## src/rtl/bias_act_stage_pkg.sv

```systemverilog
// Shared lane constants and arithmetic helpers for the bias/activation stage.
// Latency: n/a (package only).
// Backpressure: n/a (package only).
package bias_act_stage_pkg;

  localparam int LANE_IN_W  = 18;
  localparam int LANE_OUT_W = 16;
  // Working width for shift/clamp math; comfortably wider than any lane sum.
  localparam int CALC_W     = 64;

  // Width of the group index; a single-group build still gets a 1-bit index.
  function automatic int grp_w(input int n_groups);
    return (n_groups > 1) ? $clog2(n_groups) : 1;
  endfunction

  // Arithmetic shift (floor), optional ReLU, then clamp to a signed out_w range.
  function automatic logic signed [CALC_W-1:0] shift_sat(
    input logic signed [CALC_W-1:0] s,
    input int                       shift,
    input int                       out_w,
    input logic                     relu
  );
    logic signed [CALC_W-1:0] t;
    logic signed [CALC_W-1:0] hi;
    logic signed [CALC_W-1:0] lo;
    t  = s >>> shift;
    hi = (64'sd1 <<< (out_w - 1)) - 64'sd1;
    lo = -hi - 64'sd1;
    if (relu && (t < 64'sd0)) t = '0;
    if (t > hi) t = hi;
    if (t < lo) t = lo;
    return t;
  endfunction

endpackage

```

## src/rtl/bias_act_lane.sv

```systemverilog
// One lane: bias add (stage-1 input) and shift/ReLU/saturate (stage-2 input); ReLU built in when BIAS_ACT_RELU_EN is defined.
// Latency: 0 cycles, purely combinational; the top owns both pipeline registers.
// Backpressure: none, the top only registers results when its handshake allows.
module bias_act_lane
  import bias_act_stage_pkg::*;
#(
  parameter int IN_W  = LANE_IN_W,
  parameter int OUT_W = LANE_OUT_W,
  parameter int SHIFT = 2
) (
  input  logic signed [IN_W-1:0]  sum_in,
  input  logic signed [IN_W-1:0]  bias_in,
  output logic signed [IN_W:0]    s_out,
  input  logic signed [IN_W:0]    s_in,
  output logic signed [OUT_W-1:0] act_out
);

`ifdef BIAS_ACT_RELU_EN
  localparam logic RELU = 1'b1;
`else
  localparam logic RELU = 1'b0;
`endif

  logic signed [CALC_W-1:0] s_ext;

  // Bias add with one guard bit so the sum can never wrap.
  always_comb begin
    s_out = {sum_in[IN_W-1], sum_in} + {bias_in[IN_W-1], bias_in};
  end

  // Sign-extend the registered sum, then shift, optionally rectify, and clamp.
  always_comb begin
    s_ext   = {{(CALC_W-IN_W-1){s_in[IN_W]}}, s_in};
    act_out = OUT_W'(shift_sat(s_ext, SHIFT, OUT_W, RELU));
  end

endmodule

```

## src/rtl/bias_act_stage.sv

```systemverilog
// Bias add + shift + (ReLU if BIAS_ACT_RELU_EN) + saturate over N_adder_tree lanes, with channel-group tagging.
// Latency: 2 cycles input handshake to out_valid; 1 beat/cycle with out_ready high.
// Backpressure: registered in_ready; stage-1 reg, output reg and a 1-entry skid absorb beats in flight.
module bias_act_stage
  import bias_act_stage_pkg::*;
#(
  parameter int N_adder_tree = 16,
  parameter int IN_W         = LANE_IN_W,
  parameter int OUT_W        = LANE_OUT_W,
  parameter int SHIFT        = 2,
  parameter int N_GROUPS     = 8
) (
  input  logic                           clk,
  input  logic                           rst_n,
  input  logic [N_adder_tree*IN_W-1:0]   sum_in,
  input  logic [N_adder_tree*IN_W-1:0]   bias_in,
  input  logic                           in_valid,
  output logic                           in_ready,
  output logic [N_adder_tree*OUT_W-1:0]  act_out,
  output logic                           out_valid,
  input  logic                           out_ready,
  output logic [grp_w(N_GROUPS)-1:0]     group_idx,
  output logic                           last_group
);

  localparam int N  = N_adder_tree;
  localparam int SW = IN_W + 1;
  localparam int GW = grp_w(N_GROUPS);
  localparam logic [GW-1:0] LAST_GRP = GW'(N_GROUPS - 1);

  logic [N*SW-1:0]    s_new;
  logic [N*OUT_W-1:0] act_new;

  logic               in_ready_q,  in_ready_d;
  logic               s1_vld_q,    s1_vld_d;
  logic [N*SW-1:0]    s1_dat_q,    s1_dat_d;
  logic               out_vld_q,   out_vld_d;
  logic [N*OUT_W-1:0] act_q,       act_d;
  logic               skid_vld_q,  skid_vld_d;
  logic [N*OUT_W-1:0] skid_dat_q,  skid_dat_d;
  logic [GW-1:0]      grp_q,       grp_d;

  logic in_fire;
  logic out_fire;
  logic s1_move;

  for (genvar i = 0; i < N; i++) begin : g_lane
    bias_act_lane #(
      .IN_W  (IN_W),
      .OUT_W (OUT_W),
      .SHIFT (SHIFT)
    ) u_lane (
      .sum_in  (sum_in[i*IN_W +: IN_W]),
      .bias_in (bias_in[i*IN_W +: IN_W]),
      .s_out   (s_new[i*SW +: SW]),
      .s_in    (s1_dat_q[i*SW +: SW]),
      .act_out (act_new[i*OUT_W +: OUT_W])
    );
  end

  // Ordered three-slot pipeline: output reg is oldest, skid next, stage-1 youngest.
  always_comb begin
    in_fire    = in_valid && in_ready_q;
    out_fire   = out_vld_q && out_ready;
    s1_move    = 1'b0;
    s1_vld_d   = s1_vld_q;
    s1_dat_d   = s1_dat_q;
    out_vld_d  = out_vld_q;
    act_d      = act_q;
    skid_vld_d = skid_vld_q;
    skid_dat_d = skid_dat_q;
    grp_d      = grp_q;

    // Drain: the skid entry (older than stage 1) becomes the new head.
    if (out_fire) begin
      out_vld_d  = skid_vld_q;
      if (skid_vld_q) act_d = skid_dat_q;
      skid_vld_d = 1'b0;
      grp_d      = (grp_q == LAST_GRP) ? '0 : grp_q + 1'b1;
    end

    // Stage 1 moves into the first free downstream slot, else it holds.
    if (s1_vld_q) begin
      if (!out_vld_d) begin
        out_vld_d = 1'b1;
        act_d     = act_new;
        s1_move   = 1'b1;
      end else if (!skid_vld_d) begin
        skid_vld_d = 1'b1;
        skid_dat_d = act_new;
        s1_move    = 1'b1;
      end
    end

    // in_ready was only granted when stage 1 is free or guaranteed to move.
    if (!s1_vld_q || s1_move) begin
      s1_vld_d = in_fire;
      if (in_fire) s1_dat_d = s_new;
    end

    // Offer a slot next cycle only if one stays free even if out_ready stalls.
    in_ready_d = !(s1_vld_d && out_vld_d && skid_vld_d);
  end

  // Pipeline, skid and group state; reset discards every beat in flight.
  always_ff @(posedge clk or negedge rst_n) begin
    if (!rst_n) begin
      in_ready_q <= 1'b0;
      s1_vld_q   <= 1'b0;
      s1_dat_q   <= '0;
      out_vld_q  <= 1'b0;
      act_q      <= '0;
      skid_vld_q <= 1'b0;
      skid_dat_q <= '0;
      grp_q      <= '0;
    end else begin
      in_ready_q <= in_ready_d;
      s1_vld_q   <= s1_vld_d;
      s1_dat_q   <= s1_dat_d;
      out_vld_q  <= out_vld_d;
      act_q      <= act_d;
      skid_vld_q <= skid_vld_d;
      skid_dat_q <= skid_dat_d;
      grp_q      <= grp_d;
    end
  end

  assign in_ready   = in_ready_q;
  assign out_valid  = out_vld_q;
  assign act_out    = act_q;
  assign group_idx  = grp_q;
  assign last_group = out_vld_q && (grp_q == LAST_GRP);

endmodule

```

## config.mk

```make
export PLATFORM = asap7
export DESIGN_NAME = bias_act_stage
export DESIGN_NICKNAME = d
export VERILOG_FILES = /design/src/rtl/bias_act_stage_pkg.sv /design/src/rtl/bias_act_lane.sv /design/src/rtl/bias_act_stage.sv
export SDC_FILE = /design/constraint.sdc
export NUM_CORES = 2
export LEC_CHECK = 0
export BUFFER_PORTS_ARGS = -buffer_cell BUFx2_ASAP7_75t_R
export CAP_MARGIN = 20
export CORE_ASPECT_RATIO = 2
export CORE_MARGIN = 1.2
export CORE_UTILIZATION = 40
export CORNER = WC
export DETAILED_ROUTE_END_ITERATION = 6
export PLACE_DENSITY = 0.69
export SLEW_MARGIN = 0
export SYNTH_ARGS = -nofsm -noshare
export SYNTH_HDL_FRONTEND = slang
export SYNTH_SLANG_ARGS = --single-unit
```

## constraint.sdc

```tcl
# times in ps, capacitances in fF
create_clock -name clk -period 1050 [get_ports clk]
set_input_delay 105 -clock clk [delete_from_list [all_inputs] [get_ports clk]]
set_output_delay 105 -clock clk [all_outputs]
set_load 5 [all_outputs]
```

Word level (Yosys, flattened, before mapping) --
Cells that the tools add are included.
Operators by class: divide/modulo/power cells 0, equality and inequality tests 1, bitwise operators 1, reductions and logical operators 10, multiplexer cells 46, multiply operators 0, magnitude comparators 32, shifts and indexed selects 0, add/sub/neg operators 17
Operator list (number):
- 64-bit by 16-bit < comparator with 1-bit output, second input constant | 16
- 256-bit two-way mux | 4
- 64-bit two-way mux | 16
- 18-bit by 18-bit adder with 19-bit output | 16
- 17-bit by 16-bit greater-than comparator with 1-bit output, second input constant | 16
- 16-bit two-way mux | 16
- 1-bit two-way mux | 9
- 1-bit logical AND | 5
- 3-bit by 1-bit adder with 3-bit output, second input constant | 1
- 3-bit == test, second input constant | 1
- 3-bit two-way mux | 1
- 3-bit AND reduction | 1
- 1-bit logical NOT | 2
- 2-bit AND reduction | 1
- 1-bit logical OR | 1
- 1-bit inverter | 1
Storage, ports and cells: memories 0, memory bits (writable) 0, latch bits 0, register bits after elaboration 823, bits in read-only memories 0, output and inout port bits 262, bits of input ports 580

Depth between registers and ports, before layout --
word-level depth 10, gate-level depth with buffers 10

Hierarchy --
Synthesis repeated with hierarchy kept, for this count alone.
Second synthesis, totals: cell total of the unflattened synthesis 5706, area total of the unflattened synthesis 812.223 um^2
Modules (own cells, without submodules):
- bias_act_stage | cells an instance 3354, area each 528.554 um^2, times used 1
- bias_act_lane | cells an instance 147, area each 17.729 um^2, times used 16

Least setup slack after synthesis --
Ideal clock, no wire load.
kind input -> register, from input bias_in[84], to register s1_dat_q[93], arrival 553.9 ps, path slack 462.0 ps, stages on the path 10, setup time 34.1 ps, required time 1015.9 ps, cell sequence XOR2x2 AO221x1 MAJx2 MAJx2 OA211x2 OR2x2 MAJx2 FAx1 NAND2x1 OA21x2
Between the ends: cells in the longest elaborated chain, start to end 1
Ends and longest elaborated chain:
- from (decl) | RTL line bias_act_stage.sv:16 | input logic [N_adder_tree*IN_W-1:0] bias_in,
- 18-bit by 18-bit adder with 19-bit output | RTL line bias_act_lane.sv:28 | s_out = {sum_in[IN_W-1], sum_in} + {bias_in[IN_W-1], bias_in};
- to (signal assigned) | RTL line bias_act_stage.sv:119 | s1_dat_q <= s1_dat_d;
- to (decl) | RTL line bias_act_stage.sv:36 | logic [N*SW-1:0] s1_dat_q, s1_dat_d;
No other way between the ends. A chain may end at the register's enable or synchronous reset.

Final worst setup path --
from register out_vld_q, in the netlist out_valid, to register s1_dat_q[161]
Between the ends: cells in the longest elaborated chain, start to end 7
Ends and longest elaborated chain:
- from (decl) | RTL line bias_act_stage.sv:37 | logic out_vld_q, out_vld_d;
- from (signal assigned) | RTL line bias_act_stage.sv:120 | out_vld_q <= out_vld_d;
- 1-bit logical AND | RTL line bias_act_stage.sv:64 | out_fire = out_vld_q && out_ready;
- 1-bit two-way mux | RTL line bias_act_stage.sv:75 | if (out_fire) begin
- 1-bit two-way mux | RTL line bias_act_stage.sv:88 | end else if (!skid_vld_d) begin
- 1-bit two-way mux (*) | RTL line bias_act_stage.sv:84 | if (!out_vld_d) begin
- 1-bit two-way mux (*) | RTL line bias_act_stage.sv:83 | if (s1_vld_q) begin
- 1-bit logical OR (*) | RTL line bias_act_stage.sv:96 | if (!s1_vld_q || s1_move) begin
- 2-bit AND reduction (no source line) (*)
Every way passes the cells marked *; elsewhere a longest branch is shown, timed or not.

==> impl_metrics.env <==
export IMPL_crit_end="s1_dat_q[161]"
export IMPL_vias_per_cell=7.55
export IMPL_cts_hold_buf=2
export IMPL_layout_setup_ws_ps=367
export IMPL_path_class="flip-flop to flip-flop"
export IMPL_worst_r2r_endpoint="s1_dat_q[161]"
export IMPL_grt_pass1_vias=50200
export IMPL_dpl_hpwl_um=15000
export IMPL_netlist_area_um2=750
export IMPL_drt_first_pass_iters=4
export IMPL_clk_latency_ps=124
export IMPL_synth_adder_area_share_pct=3.96
export IMPL_ant_nets=0
export IMPL_end_kind="flip-flop"
export IMPL_async_reset_ff_share_pct=100
export IMPL_rows=226
export IMPL_synth_comb_area_leader="compound AO/OA/AOI/OAI gates"
export IMPL_r2r_slack_ps=367
export IMPL_grt_use_total_pct=10.8
export IMPL_fin_nets=7147
export IMPL_worstSetupStartpointType="flip-flop"
export IMPL_cts_resized=0
export IMPL_r2r_start="out_valid"
export IMPL_via_count=53900
export IMPL_total_power_mw=4.02
export IMPL_hold_viol=0
export IMPL_synth_area_top_cells="DFFASRHQNx1 (40%), XOR2x2 (7.7%), AO21x1 (6.5%)"
export IMPL_drive_gt1_share_pct=43.2
export IMPL_peakVddDrop_v=0.00206
export IMPL_place_ws_ps=376
export IMPL_antenna_cells=0
export IMPL_ys_seq_area_share_pct=40.0
export IMPL_overflow=0
export IMPL_worstPathRequired_ps=1137
export IMPL_max_freq_ghz=1.46
export IMPL_die_area_mm2=0.00210
export IMPL_routabilityCongestion=0.586
export IMPL_worstPathArrival_ps=771
export IMPL_cts_sinks=791
export IMPL_worst_slew_pin_slew_ps=309
export IMPL_routed_wl_um=19300
export IMPL_synth_common_cells="DFFASRHQNx1 (791), AO21x1 (554), AND2x2 (528)"
export IMPL_yosysMostFrequentCell="DFFASRHQNx1"
export IMPL_ys_flop_type="DFFASRHQNx1"
export IMPL_dieHeight_um=63.6
export IMPL_synth_top_area_share_pct=40.0
export IMPL_holdWs_ps=33.1
export IMPL_cts_inserted_buffers=42
export IMPL_syn_to_final_growth_pct=16.6
export IMPL_cts_root_buffer="BUFx16f"
export IMPL_portBuffers=841
export IMPL_hp_class="input pin to asynchronous set/reset pin"
export IMPL_yosys_area_top_type="DFFASRHQNx1"
export IMPL_coreArea_mm2=0.00187
export IMPL_grt_start_max_net_pins=79
export IMPL_drv_cap=0
export IMPL_cts_tree="done"
export IMPL_clk_path_buf_depth=3
export IMPL_synth_ff_latch_count=791
export IMPL_maxSlewViolCount=0
export IMPL_finalCritPeriodShare_pct=65.1
export IMPL_min_period_ps=683
export IMPL_reg2reg_depth=6
export IMPL_synth_cell_types=42
export IMPL_postSynthCellCount=5041
export IMPL_synth_xor_area_share_pct=9.35
export IMPL_syn_avg_cell_area_um2=0.149
export IMPL_worstPathMaxFanout=27
export IMPL_p_leak_nw=8040
export IMPL_routedWlPerCell_um=2.71
export IMPL_p_per_area_mw_per_mm2=4600
export IMPL_slew_headroom_pct=3.50
export IMPL_worstSetupStartpoint="out_valid"
export IMPL_drc=0
export IMPL_h_tree_depth=2
export IMPL_synth_warning_count=1
export IMPL_initial_core_util_pct=40.2
export IMPL_rsz0062_at_grt="no"
export IMPL_final_util_pct=46.9
export IMPL_fin_setup_tns_ps=0
export IMPL_skew_ps=14.8
export IMPL_drt_iter0_markers=983
export IMPL_synthSimpleGateAreaFrac_pct=13.3
export IMPL_die_w_um=33.0
export IMPL_postCtsSetupBuffers=0
export IMPL_io_pins=842
export IMPL_outcome="finished, final reports clean"
export IMPL_grt_pass1_wl_um=29000
export IMPL_setup_viol=0
export IMPL_synth_compound_area_share_pct=28.6
export IMPL_path_clk_slew_ps=25
[critical path, stage by stage (launching register included)]
cell and delay, ps:
DFFASRHQNx1 141, OR4x1 89, INVx2 32, OR2x2 120, BUFx6f 83, BUFx2 97
OA21x2 57
[routing by layer]
metal | GRT usage, % | part of all wire [%] | vias to the layer above | wire length [um]
M6 | 0 | 0 | 0 | 0
M3 | 22.4 | 50 | 3085 | 9610
M4 | 3.72 | 12 | 359 | 2340
M5 | 1.76 | 2.4 | 0 | 465
M7 | 0 | 0 | - | 0
M2 | 24.5 | 36 | 30900 | 6930
M1 | - | - | 19600 | -
[how the worst min path moves through the flow]
stage | from | endpoint | slack [ps] | cells past startpoint
5_1_grt | out_ready | skid_vld_q | 28 | 3
6_report | rst_n | act_out[93] | 33 | 2
3_3_place_gp | act_out[253] | act_out[253] | 81 | 1
2_1_floorplan | rst_n | act_out[0] | 77 | 0
4_1_cts | rst_n | act_out[93] | 14 | 2
3_5_place_dp | act_out[22] | act_out[22] | 82 | 1
[final cells by class]
type | count | area (um^2)
Fill cell | 9294 | 991
Multi-Input combinational cell | 3622 | 414
Sequential cell | 791 | 300
Timing Repair Buffer | 912 | 68.9
Tie cell | 791 | 34.6
Clock buffer | 63 | 21.1
Tap cell | 566 | 16.5
Inverter | 376 | 16.5
Clock inverter | 14 | 2.43
[metrics by stage]
step / cell area [um^2] / cells
finish: 874 / 7135
global route: 874 / 7135
global placement: 851 / 7056
floorplan: 784 / 5831
detailed placement: 851 / 7056
CTS: 874 / 7135
[cells by family after synthesis]
kind of cell	after synthesis
XOR/XNOR	437
other	1
AND/OR/NAND/NOR	1126
adder cells (fa/ha/maj)	209
AO/OA/AOI/OAI	1850
flip-flops	791
buffers and inverters	627
[flip-flops by register name, indices dropped and copies added, names as in the netlist]
register / count
in_ready: 1
s1_dat_q: 272
skid_dat_q: 256
s1_vld_q: 1
out_valid: 1
group_idx: 3
skid_vld_q: 1
act_out: 256
[where the power goes]
part | switching, mW | total (mW) | leakage [nW] | internal [mW]
clock | 0.251 | 0.611 | 495 | 0.359
combinational | 1.10 | 1.97 | 5510 | 0.865
sequential | 0.234 | 1.44 | 2030 | 1.20
total | 1.59 | 4.02 | 8040 | 2.43
[cell usage in the layout (no fill, tap or decap), drive strengths merged, types with 7 or more instances in the layout]
cell type	netlist	layout
TIEHI	1	791
AO22	43	43
OA21	211	211
NAND2	193	193
OR4	15	15
NOR2	115	115
FA	31	31
INV	376	386
OR2	91	91
AOI21	287	287
MAJ	178	178
AOI211	7	7
DFFASRHQN	791	791
BUF	251	975
AND4	30	30
AND2	528	528
AO31	47	47
OA211	73	73
AND3	101	101
AO211	16	16
OA22	262	262
AO32	22	22
AO221	53	53
AO21	554	554
OR3	42	42
XNOR2	79	79
XOR2	358	358
OAI21	267	267
Power figures use the tool's default switching activity.
